`src/rtl/csa_stream_accumulator_if.sv`:
```
// Operand/result handshake bundle for csa_stream_accumulator.
// master = producer/consumer side, slave = accumulator side.
interface csa_stream_accumulator_if #(
  parameter int IN_W  = 21,
  parameter int ACC_W = 24,
  parameter int CNT_W = 8
);
  logic             in_valid;
  logic             in_ready;
  logic [IN_W-1:0]  in_data;
  logic             in_last;
  logic             out_valid;
  logic             out_ready;
  logic [ACC_W-1:0] out_sum;
  logic [CNT_W-1:0] out_count;
  logic             out_ovf;

  modport master (
    output in_valid, in_data, in_last, out_ready,
    input  in_ready, out_valid, out_sum, out_count, out_ovf
  );

  modport slave (
    input  in_valid, in_data, in_last, out_ready,
    output in_ready, out_valid, out_sum, out_count, out_ovf
  );
endinterface

```
`src/rtl/csa_stream_accumulator.sv`:
```
// Carry-save stream accumulator: one 3:2 compression per beat, final CPA
// on the last beat. Ports: clk, rst_n (async low), bus (slave modport).
module csa_stream_accumulator #(
  parameter int IN_W   = 21,
  parameter int ACC_W  = 24,
  parameter bit SIGNED = 1'b0,
  parameter int CNT_W  = 8
) (
  input logic clk,
  input logic rst_n,
  csa_stream_accumulator_if.slave bus
);

  localparam int GAP = ACC_W - IN_W;
  localparam logic [CNT_W-1:0] BOUND = CNT_W'(1) << GAP;

  typedef enum logic [1:0] {
    ACCUM   = 2'd0,
    RESOLVE = 2'd1,
    OUTPUT  = 2'd2
  } state_t;

  state_t           state;
  state_t           state_nx;
  logic [ACC_W-1:0] s;
  logic [ACC_W-1:0] c;
  logic [ACC_W-1:0] x;
  logic [ACC_W-1:0] s_nx;
  logic [ACC_W-1:0] c_nx;
  logic [CNT_W-1:0] cnt;
  logic             ovf;
  logic             ext;
  logic             beat;

  assign ext  = SIGNED ? bus.in_data[IN_W-1] : 1'b0;
  assign x    = {{GAP{ext}}, bus.in_data};
  assign s_nx = s ^ c ^ x;
  // Majority carries move up one weight; the top carry falls off (wrap).
  assign c_nx = ((s & c) | (s & x) | (c & x)) << 1;

  assign bus.in_ready = (state == ACCUM);
  assign beat = bus.in_valid && bus.in_ready;

  always_comb begin
    state_nx = state;
    unique case (state)
      ACCUM:   if (beat && bus.in_last) state_nx = RESOLVE;
      RESOLVE: state_nx = OUTPUT;
      OUTPUT:  if (bus.out_ready) state_nx = ACCUM;
      default: state_nx = ACCUM;
    endcase
  end

  always_ff @(posedge clk or negedge rst_n) begin
    if (!rst_n) state <= ACCUM;
    else        state <= state_nx;
  end

  always_ff @(posedge clk or negedge rst_n) begin
    if (!rst_n) begin
      s             <= '0;
      c             <= '0;
      cnt           <= '0;
      ovf           <= 1'b0;
      bus.out_sum   <= '0;
      bus.out_count <= '0;
      bus.out_ovf   <= 1'b0;
      bus.out_valid <= 1'b0;
    end else begin
      unique case (state)
        ACCUM: begin
          if (beat) begin
            s <= s_nx;
            c <= c_nx;
            if (cnt != '1) cnt <= cnt + CNT_W'(1);
            // Past 2^GAP beats the sum may exceed ACC_W bits.
            if (cnt == BOUND) ovf <= 1'b1;
          end
        end
        RESOLVE: begin
          bus.out_sum   <= s + c;
          bus.out_count <= cnt;
          bus.out_ovf   <= ovf;
          bus.out_valid <= 1'b1;
          s             <= '0;
          c             <= '0;
          cnt           <= '0;
          ovf           <= 1'b0;
        end
        OUTPUT: begin
          if (bus.out_ready) bus.out_valid <= 1'b0;
        end
        default: ;
      endcase
    end
  end

endmodule

```
`src/flat_wrapper.sv`:
```
// flat-port wrapper written by rule: the top's interface ports become plain ports
module csa_stream_accumulator_flat 
#(
  parameter int IN_W   = 21,
  parameter int ACC_W  = 24,
  parameter bit SIGNED = 1'b0,
  parameter int CNT_W  = 8
)
  (clk, rst_n, bus_in_valid, bus_in_data, bus_in_last, bus_out_ready, bus_in_ready, bus_out_valid, bus_out_sum, bus_out_count, bus_out_ovf);
  csa_stream_accumulator_if #(.IN_W(IN_W), .ACC_W(ACC_W), .CNT_W(CNT_W)) bus_i ();
  input logic clk;
  input logic rst_n;
  input wire logic [$bits(bus_i.in_valid)-1:0] bus_in_valid;
  input wire logic [$bits(bus_i.in_data)-1:0] bus_in_data;
  input wire logic [$bits(bus_i.in_last)-1:0] bus_in_last;
  input wire logic [$bits(bus_i.out_ready)-1:0] bus_out_ready;
  output wire logic [$bits(bus_i.in_ready)-1:0] bus_in_ready;
  output wire logic [$bits(bus_i.out_valid)-1:0] bus_out_valid;
  output wire logic [$bits(bus_i.out_sum)-1:0] bus_out_sum;
  output wire logic [$bits(bus_i.out_count)-1:0] bus_out_count;
  output wire logic [$bits(bus_i.out_ovf)-1:0] bus_out_ovf;
  assign bus_i.in_valid = bus_in_valid;
  assign bus_i.in_data = bus_in_data;
  assign bus_i.in_last = bus_in_last;
  assign bus_i.out_ready = bus_out_ready;
  assign bus_in_ready = bus_i.in_ready;
  assign bus_out_valid = bus_i.out_valid;
  assign bus_out_sum = bus_i.out_sum;
  assign bus_out_count = bus_i.out_count;
  assign bus_out_ovf = bus_i.out_ovf;
  csa_stream_accumulator #(.IN_W(IN_W), .ACC_W(ACC_W), .SIGNED(SIGNED), .CNT_W(CNT_W)) u_core (.clk(clk), .rst_n(rst_n), .bus(bus_i));
endmodule
```
`config.mk`:
```
export PLATFORM = asap7
export DESIGN_NAME = csa_stream_accumulator_flat
export DESIGN_NICKNAME = d
export VERILOG_FILES = /design/src/rtl/csa_stream_accumulator_if.sv /design/src/rtl/csa_stream_accumulator.sv /design/src/flat_wrapper.sv
export SDC_FILE = /design/constraint.sdc
export NUM_CORES = 1
export LEC_CHECK = 0
export BUFFER_PORTS_ARGS = -buffer_cell BUFx2_ASAP7_75t_R
export CORE_AREA = 1 1 11 18.6
export CORNER = TC
export CTS_CLUSTER_DIAMETER = 25
export DETAILED_ROUTE_END_ITERATION = 10
export DIE_AREA = 0 0 12 19.6
export GPL_TIMING_DRIVEN = 0
export PLACE_DENSITY = 0.75
export SYNTH_ARGS = -nofsm -noshare
export SYNTH_HDL_FRONTEND = slang
export SYNTH_SLANG_ARGS = --single-unit
```
`constraint.sdc`:
```
# times in ps, capacitances in fF
create_clock -name clk -period 452 [get_ports clk]
set_input_delay 90.4 -clock clk [delete_from_list [all_inputs] [get_ports clk]]
set_output_delay 90.4 -clock clk [all_outputs]
set_load 5 [all_outputs]
```
Word-level counts from Yosys, hierarchy flattened. Index checks and enable logic that the tools add are counted.

Logic and storage cells: 52. Output and inout bits: 35. Register bits: 93.

Eq/ne operators: 9. Multiplexer cells: 15. $add $sub $neg: 2. Reduce and logical (&&, ||, !) cells: 10. Bitwise operators: 7.

Operators with widths (count): one-hot mux 24 bit (2 select lines) (2); two-way mux 24 bit (2); AND 23 x 21 -> 23 bit (2); bitwise OR 23 bit (2); adder 24 bit (1); bitwise XOR 24 x 21 -> 24 bit (1); bitwise XOR 24 bit (1); AND 23 bit (1); two-way mux 8 bit (2); one-hot mux 8 bit (2 select lines) (1); inequality test 2 bit (second input constant) (5); adder 8 x 1 -> 8 bit (second input constant) (1); == test 8 x 4 -> 1 bit (second input constant) (1); inequality test 8 bit (second input constant) (1); one-hot mux 2 bit (3 select lines) (1); AND reduction 2 bit (3); AND reduction 3 bit (2); two-way mux 2 bit (2); one-hot mux 1 bit (2 select lines) (2); nonzero test 2 bit (2); two-way mux 1 bit (3); == test 2 x 1 -> 1 bit (second input constant) (1); == test 2 bit (second input constant) (1); logical AND 1 bit (2); zero test 2 bit (1).

Depth between registers and ports, before layout. Gate-level depths: netlist of run 1.

Depth in word-level cells: 5. Mapped depth: 9.

Worst setup path before layout of run 1. OpenSTA, ideal clock, no wires.

Kind: reg-to-reg. From: register u_core.c[1]. To: register u_core.bus.out_sum[19] (netlist name). Clock period less this slack: 355.4 ps. Path buffers: 1. Setup slack: 96.6 ps. Cell stages (with the launch flop): 10. Arrival: 347.7 ps. Setup time: 7.7 ps. Path through: DFFASRHQNx1 NOR2x1 FAx1 MAJx2 MAJx2 OA221x2 OA211x2 BUFx6f OR5x1 AND3x2.

Cells in the longest elaborated chain, start to end: 1.

RTL lines: from (decl) (line csa_stream_accumulator.sv:26) `logic [ACC_W-1:0] c;`; from (signal assigned) (line csa_stream_accumulator.sv:74) `c <= c_nx;`; adder 24 bit (line csa_stream_accumulator.sv:81) `bus.out_sum <= s + c;`.

No other way between the ends. A chain may end at the register's enable or synchronous reset.

Worst setup path after layout of run 1.
From: register u_core.c[1]. To: register u_core.bus.out_sum[19] (netlist name).

Cells in the longest elaborated chain, start to end: 1.

RTL lines (line): adder 24 bit (csa_stream_accumulator.sv:81).

No other way between the ends.

==> results_dict.tcl, run 1 <==
set metrics [dict create \
    synth_top_cell_area_share_pct 37.42 \
    powerDensity_nw_per_um2 14070 \
    p_int_uw 860.2 \
    cp.required_ps 514 \
    tightest_slew_ps 99.63 \
    cts_made_buffers 9 \
    place_hpwl_mm 1.485 \
    cts-root-buf "BUFx4" \
    hold_path_class "primary input to async pin" \
    fin_ws_ps 69.89 \
    timing.final.crit_share_pct 84.54 \
    vias 6636 \
    wire_per_inst_um 2.027 \
    hold_violations 0 \
    clkLatencyLatePin_ps 67 \
    grt_pass1_wl_mm 3.089 \
    cts.htree.levels 3 \
    crit_path_max_incr_delay_ps 81 \
    ioPinCount 61 \
    yosys_warnings 1 \
    drive_gt1_share_pct 38.71 \
    cpMostUsedCell "MAJx2" \
    grt_max_degree 42 \
    yosysTopAreaCell "DFFASRHQNx1" \
    leakage_uw 0.07530 \
    maxCapViolCount 0 \
    p_comb_share_pct 61.8 \
    grt.overflow.total 0 \
    setup_viol 0 \
    timing.final.max_slew_violations 0 \
    start_kind "register" \
    cp.arrival_ps 445 \
    clkPwrFrac_pct 9.0 \
    port-buffer-count 60 \
    ir_worst_vdd_mv 4.563 \
    pre_cts_ws_ps 74.07 \
    ys_top_cells_by_count "92 x DFFASRHQNx1, 84 x INVx1, 44 x OA21x2, 41 x AO21x1, 37 x XNOR2x2" \
    viasPerCell 6.971 \
    netlist_instances 656 \
    switching_share_pct 43.20 \
    rsz0062_at_grt "no" \
    fmax_mhz 2617 \
    outcome "finished, final reports clean" \
    cts_hold_buf 0 \
    synth_seq_cells 92 \
    final_nets 847 \
    total_power_uw 1515 \
    slew_headroom_pct 68.87 \
    fp.coreArea_sq_um 171.7 \
    final.min_clock_period_ps 382.1 \
    grt_pass1_vias 6329 \
    synth_ff_type "DFFASRHQNx1" \
    numClockSinks 92 \
    place_congestion 0.5542 \
    clockBufferDepth 2 \
    drt_iter0_drc 137 \
    grt_usage_pct 10.09 \
    synth_area_per_cell_sq_um 0.1421 \
    first_pass_iters 4 \
    diodes 0 \
    ys_seq_area_share_pct 37.42 \
    synthTopCellsByArea "DFFASRHQNx1 37%, XNOR2x2 6.4%, OA21x2 4.8%" \
    die_x_um 12 \
    skew_ps 5.409 \
    rows 64 \
    cp-end-kind "register" \
    synth-async-reset-ratio_pct 100.0 \
    syn_to_final_growth_pct 15.47 \
    switchingPower_uw 654.4 \
    cts_setup_buffers 0 \
    cts_tree "built" \
    crit_slowest_cell "DFFASRHQNx1" \
    clk_pin_slew_ps 29 \
    dieArea_sq_um 235.2 \
    drc 0 \
    sequentialPowerShare_pct 29.2 \
    final.setup.tns_ps 0 \
    crit_type "register to register" \
    cts_resized 0 \
    fillers 931 \
    synth.distinct_cells 44 \
    critPathMaxFanout 5 \
    ant_nets 0 \
    netlist_area_sq_um 93.20 \
    die_h_um 19.60 \
    initial_utilization_pct 54.28 \
    crit_chain "NOR2x1 -> FAx1 -> MAJx2 -> MAJx2 -> OA221x2 -> OA211x2 -> BUFx6f -> OR5x1 -> AND3x2" \
    synth.most_common_cell "DFFASRHQNx1" \
    wl_mm 1.930 \
]
==> per-layer routing <==
| metal | routed length, um | global-route usage [%] | vias to the layer above |
|---|---|---|---|
| M7 | 0 | 0 | - |
| M6 | 0 | 0 | 0 |
| M4 | 121 | 1.567 | 62 |
| M1 | - | - | 2481 |
| M2 | 632 | 19.96 | 3752 |
| M5 | 66 | 3.175 | 0 |
| M3 | 1110 | 23.80 | 341 |
==> critical path: cells and delay by family, from the launching register on <==
family	cells	cell delay, ps
AO/OA/AOI/OAI	2	79
adder cells (fa/ha/maj)	3	102
buffers and inverters	1	21
flip-flops	1	81
AND/OR/NAND/NOR	3	92
==> sequential cells by signal, summed over array words and instances, names as in the netlist <==
name,cells
u_core.c,23
u_core.s,24
u_core.bus.out_ovf,1
u_core.state,2
u_core.bus.out_count,8
u_core.ovf,1
u_core.bus.out_valid,1
u_core.cnt,8
u_core.bus.out_sum,24
==> cells in the final DEF (no fill, tap or decap), drive strengths merged, types with 5 or more instances in the layout <==
| master | count |
|---|---|
| OR5 | 5 |
| OA21 | 44 |
| AO21 | 41 |
| NOR2 | 8 |
| AND3 | 24 |
| NAND2 | 34 |
| DFFASRHQN | 92 |
| OR2 | 14 |
| INV | 89 |
| OR4 | 12 |
| AND4 | 8 |
| AO32 | 6 |
| OA22 | 5 |
| OA211 | 13 |
| XOR2 | 20 |
| OAI21 | 29 |
| OAI22 | 30 |
| OR3 | 19 |
| BUF | 122 |
| XNOR2 | 40 |
| MAJ | 31 |
| TIEHI | 92 |
| AND2 | 19 |
==> power by group through the flow <==
stage | clock (uW) | combinational, uW | sequential [uW]
2_1_floorplan | 0 | 804 | 437
5_1_grt | 144 | 975 | 448
4_1_cts | 138 | 937 | 442
3_3_place_gp | 0 | 921 | 447
6_report | 136 | 937 | 442
3_5_place_dp | 0 | 935 | 450
==> kinds of logic after synthesis <==
logic type / synth area share [%]
buf+inv: 8.792
fa+ha+maj: 4.599
simple gates: 15.30
flops: 37.42
xor+xnor: 10.37
other cells: 0.04693
compound gates: 23.47
==> through the flow <==
step | cell area, sq um | utilization (%) | hold WS (ps) | cells
6_report | 107.6 | 62.68 | 20.55 | 952
3_5_place_dp | 106.1 | 61.77 | 61.55 | 937
2_1_floorplan | 97.18 | - | 58.52 | 747
4_1_cts | 107.6 | 62.68 | 21.65 | 952
3_3_place_gp | 105.3 | 61.32 | 60.62 | 935
5_1_grt | 107.6 | 62.68 | 19.49 | 952
==> final cells by class <==
class | count | area, sq um | area share, %
tie | 92 | 4.024 | 3.739
inverter | 84 | 3.674 | 3.414
clock buffer | 10 | 1.123 | 1.043
multi-input combinational | 429 | 50.08 | 46.54
buffer | 50 | 4.520 | 4.200
sequential | 92 | 34.88 | 32.41
timing repair buffer | 62 | 5.147 | 4.783
tap | 128 | 3.732 | 3.468
clock inverter | 5 | 0.4374 | 0.4064
==> final timing paths <==
check	to	start	cells past startpoint	slack, ps
max	u_core.bus.out_sum[19]	u_core.c[1]	9	70
min	u_core.s[2]	rst_n	1	21
max reg2reg	u_core.bus.out_sum[19]	u_core.c[1]	9	70
min reg2reg	u_core.bus.out_valid	u_core.bus.out_valid	1	61
max in group asynchronous	u_core.s[19]	rst_n	3	308
min in group clk	u_core.state[0]	bus_in_last	2	40
Power figures use the tool's default switching activity.
==> inputs of run 2 (changes only) <==
--- a/config.mk
+++ b/config.mk
@@ -12,7 +12,7 @@
 export DETAILED_ROUTE_END_ITERATION = 10
 export DIE_AREA = 0 0 12 19.6
 export GPL_TIMING_DRIVEN = 0
-export PLACE_DENSITY = 0.75
+export PLACE_DENSITY = 0.78
 export SYNTH_ARGS = -nofsm -noshare
 export SYNTH_HDL_FRONTEND = slang
 export SYNTH_SLANG_ARGS = --single-unit
==> constraint.sdc (replaced) <==
# times in ps, capacitances in fF
create_clock -name clk -period 350 [get_ports clk]
set_input_delay 70 -clock clk [delete_from_list [all_inputs] [get_ports clk]]
set_output_delay 70 -clock clk [all_outputs]
set_load 5 [all_outputs]
==> run 2 against run 1 <==
Compared with the run above:
- maximum frequency is 11% higher
- utilization is 1.3 points higher
- design area is 2.1% higher
- critical path type unchanged
==> results_dict.tcl, run 2 (synthesized netlist as in run 1, its figures left out) <==
set metrics [dict create \
    cp.arrival_ps 397 \
    ir_worst_vdd_mv 6.004 \
    wl_m3_mm 1.157 \
    grt_usage_pct 10.26 \
    skew_ps 5.732 \
    cpMostUsedCell "MAJx2" \
    clockBufferDepth 2 \
    cpLargestDelayFamily "adder cells" \
    viasPerCell 6.994 \
    cts-root-buf "BUFx4" \
    outcome "finished, final reports clean" \
    syn_to_final_growth_pct 17.85 \
    drc 0 \
    fmax_mhz 2897 \
    place_congestion 0.5759 \
    clkLatencyLatePin_ps 69 \
    clk_pin_slew_ps 32 \
    ioPinCount 61 \
    m4_wirelength_um 145 \
    fin_cells 972 \
    crit_chain "NOR2x1 -> FAx1 -> MAJx2 -> MAJx2 -> OA221x2 -> BUFx6f -> OA211x2 -> XNOR2x2 -> OA21x2" \
    maxCapViolCount 0 \
    final_nets 866 \
    fillers 898 \
    drive_gt1_share_pct 40.40 \
    critPathBufInv 1 \
    grt.overflow.total 0 \
    postLayoutCellArea_sq_um 109.8 \
    start_kind "register" \
    setup_viol 0 \
    wire_per_inst_um 2.019 \
    most-common-layout-cells "92 x DFFASRHQNx1, 92 x TIEHIx1, 86 x BUFx2" \
    top_regs "u_core.bus.out_sum: 24 flops, u_core.s: 24 flops, u_core.c: 23 flops" \
    timing.final.crit_share_pct 98.63 \
    cp-end-kind "register" \
    ff2ff_setup_slack_ps 5 \
    crit_type "register to register" \
    rows 64 \
    hold_violations 0 \
    initial_utilization_pct 54.28 \
    drt_iter0_drc 181 \
    cts_tree "built" \
    worst-r2r-cell-count 9 \
    crit_path_max_incr_delay_ps 70 \
    hold_path_class "primary input to async pin" \
    first_pass_iters 4 \
    vias 6798 \
    seq_area_sq_um 34.88 \
    die_x_um 12 \
    slew_headroom_pct 61.38 \
    port-buffer-count 60 \
    tightest_slew_ps 123.6 \
    grt_pass1_vias 6380 \
    fin_ws_ps 4.779 \
    placed_area_sq_um 105.9 \
    grt_pass1_wl_mm 3.140 \
    dieArea_sq_um 235.2 \
    cts.htree.levels 3 \
    placedCellCount 937 \
    whs_ps 6.122 \
    multi_input_area_sq_um 50.08 \
    fp.coreArea_sq_um 171.7 \
    ant_nets 0 \
    powerDensity_nw_per_um2 18250 \
    cp.required_ps 402 \
    critPathMaxFanout 4 \
    diodes 0 \
    final.min_clock_period_ps 345.2 \
    r2r-end "u_core.bus.out_sum[17]" \
    timing.final.max_slew_violations 0 \
    cts_made_buffers 9 \
    routedLengthm2_um 594 \
    place_hpwl_mm 1.485 \
    numClockSinks 92 \
    die_h_um 19.60 \
    rr_startpoint "u_core.c[1]" \
    crit_slowest_cell "DFFASRHQNx1" \
    leakage_uw 0.07863 \
    grt_max_degree 39 \
    wl_mm 1.962 \
    pre_cts_ws_ps -26.64 \
]
run 2: worst max-delay path by stage:
stage	from	end	slack, ps	cells past startpoint
floorplan	u_core.c[1]	u_core.bus.out_sum[19]	-5	9
global placement	u_core.c[1]	u_core.bus.out_sum[19]	-25	9
detailed placement	u_core.c[1]	u_core.bus.out_sum[19]	-27	9
CTS	u_core.c[1]	u_core.bus.out_sum[17]	-1	9
global route	u_core.s[6]	u_core.bus.out_sum[16]	-0.2	7
finish	u_core.c[1]	u_core.bus.out_sum[17]	5	9
run 2: area by class of cell:
| cell class | count | area share, % |
|---|---|---|
| plain buffers | 48 | 3.916 |
| clock buffers | 11 | 1.155 |
| clock inverters | 5 | 0.8363 |
| inverters | 84 | 3.372 |
| multi-input cells | 429 | 45.60 |
| flip-flops and latches | 92 | 31.75 |
| well taps | 128 | 3.398 |
| tie cells | 92 | 3.664 |
| repair buffers | 83 | 6.306 |
run 2: power by group:
part	leakage, uW	internal [uW]	switching, uW	total, uW
logic	0.0612	596	649	1250
clock network	0.00217	74.7	118	193
registers	0.0153	470	96.0	566
total	0.0786	1140	863	2000
run 2: routing by layer:
layer / GRT usage, % / up-vias / part of all wire, %
M3: 25.00 / 411 / 59
M7: 0 / - / 0
M1: - / 2521 / -
M5: 3.106 / 0 / 3.3
M6: 0 / 0 / 0
M4: 1.433 / 58 / 7.4
M2: 19.56 / 3808 / 30
run 2: what timing repair did:
action / 4_1_cts / 5_1_grt
setup buffers: 14 / 7
hold buffers: 0 / 0
resized for setup: 1 / 1
setup endpoints to repair: 8 / 7
pin swaps: 5 / 7
run 2: metrics by stage:
| step | total power [uW] | setup TNS [ps] | utilization, % |
|---|---|---|---|
| after global placement | 1765 | -62.98 | 61.32 |
| final | 2004 | 0 | 63.97 |
| after global routing | 2065 | -0.1987 | 63.97 |
| after floorplan | 1603 | -7.561 | - |
| after CTS | 1987 | -1.313 | 63.65 |
| after detailed placement | 1785 | -74.57 | 61.70 |
run 2: worst reg2reg max path: cells and delay by family, from the launching register on:
kind,cells,stage delay (ps)
adders and majority gates,3,96
AOI/OAI and AO/OA,3,90
DFF,1,70
xor gates and xnor gates,1,29
and+or+nand+nor,1,24
buffers and inverters,1,21
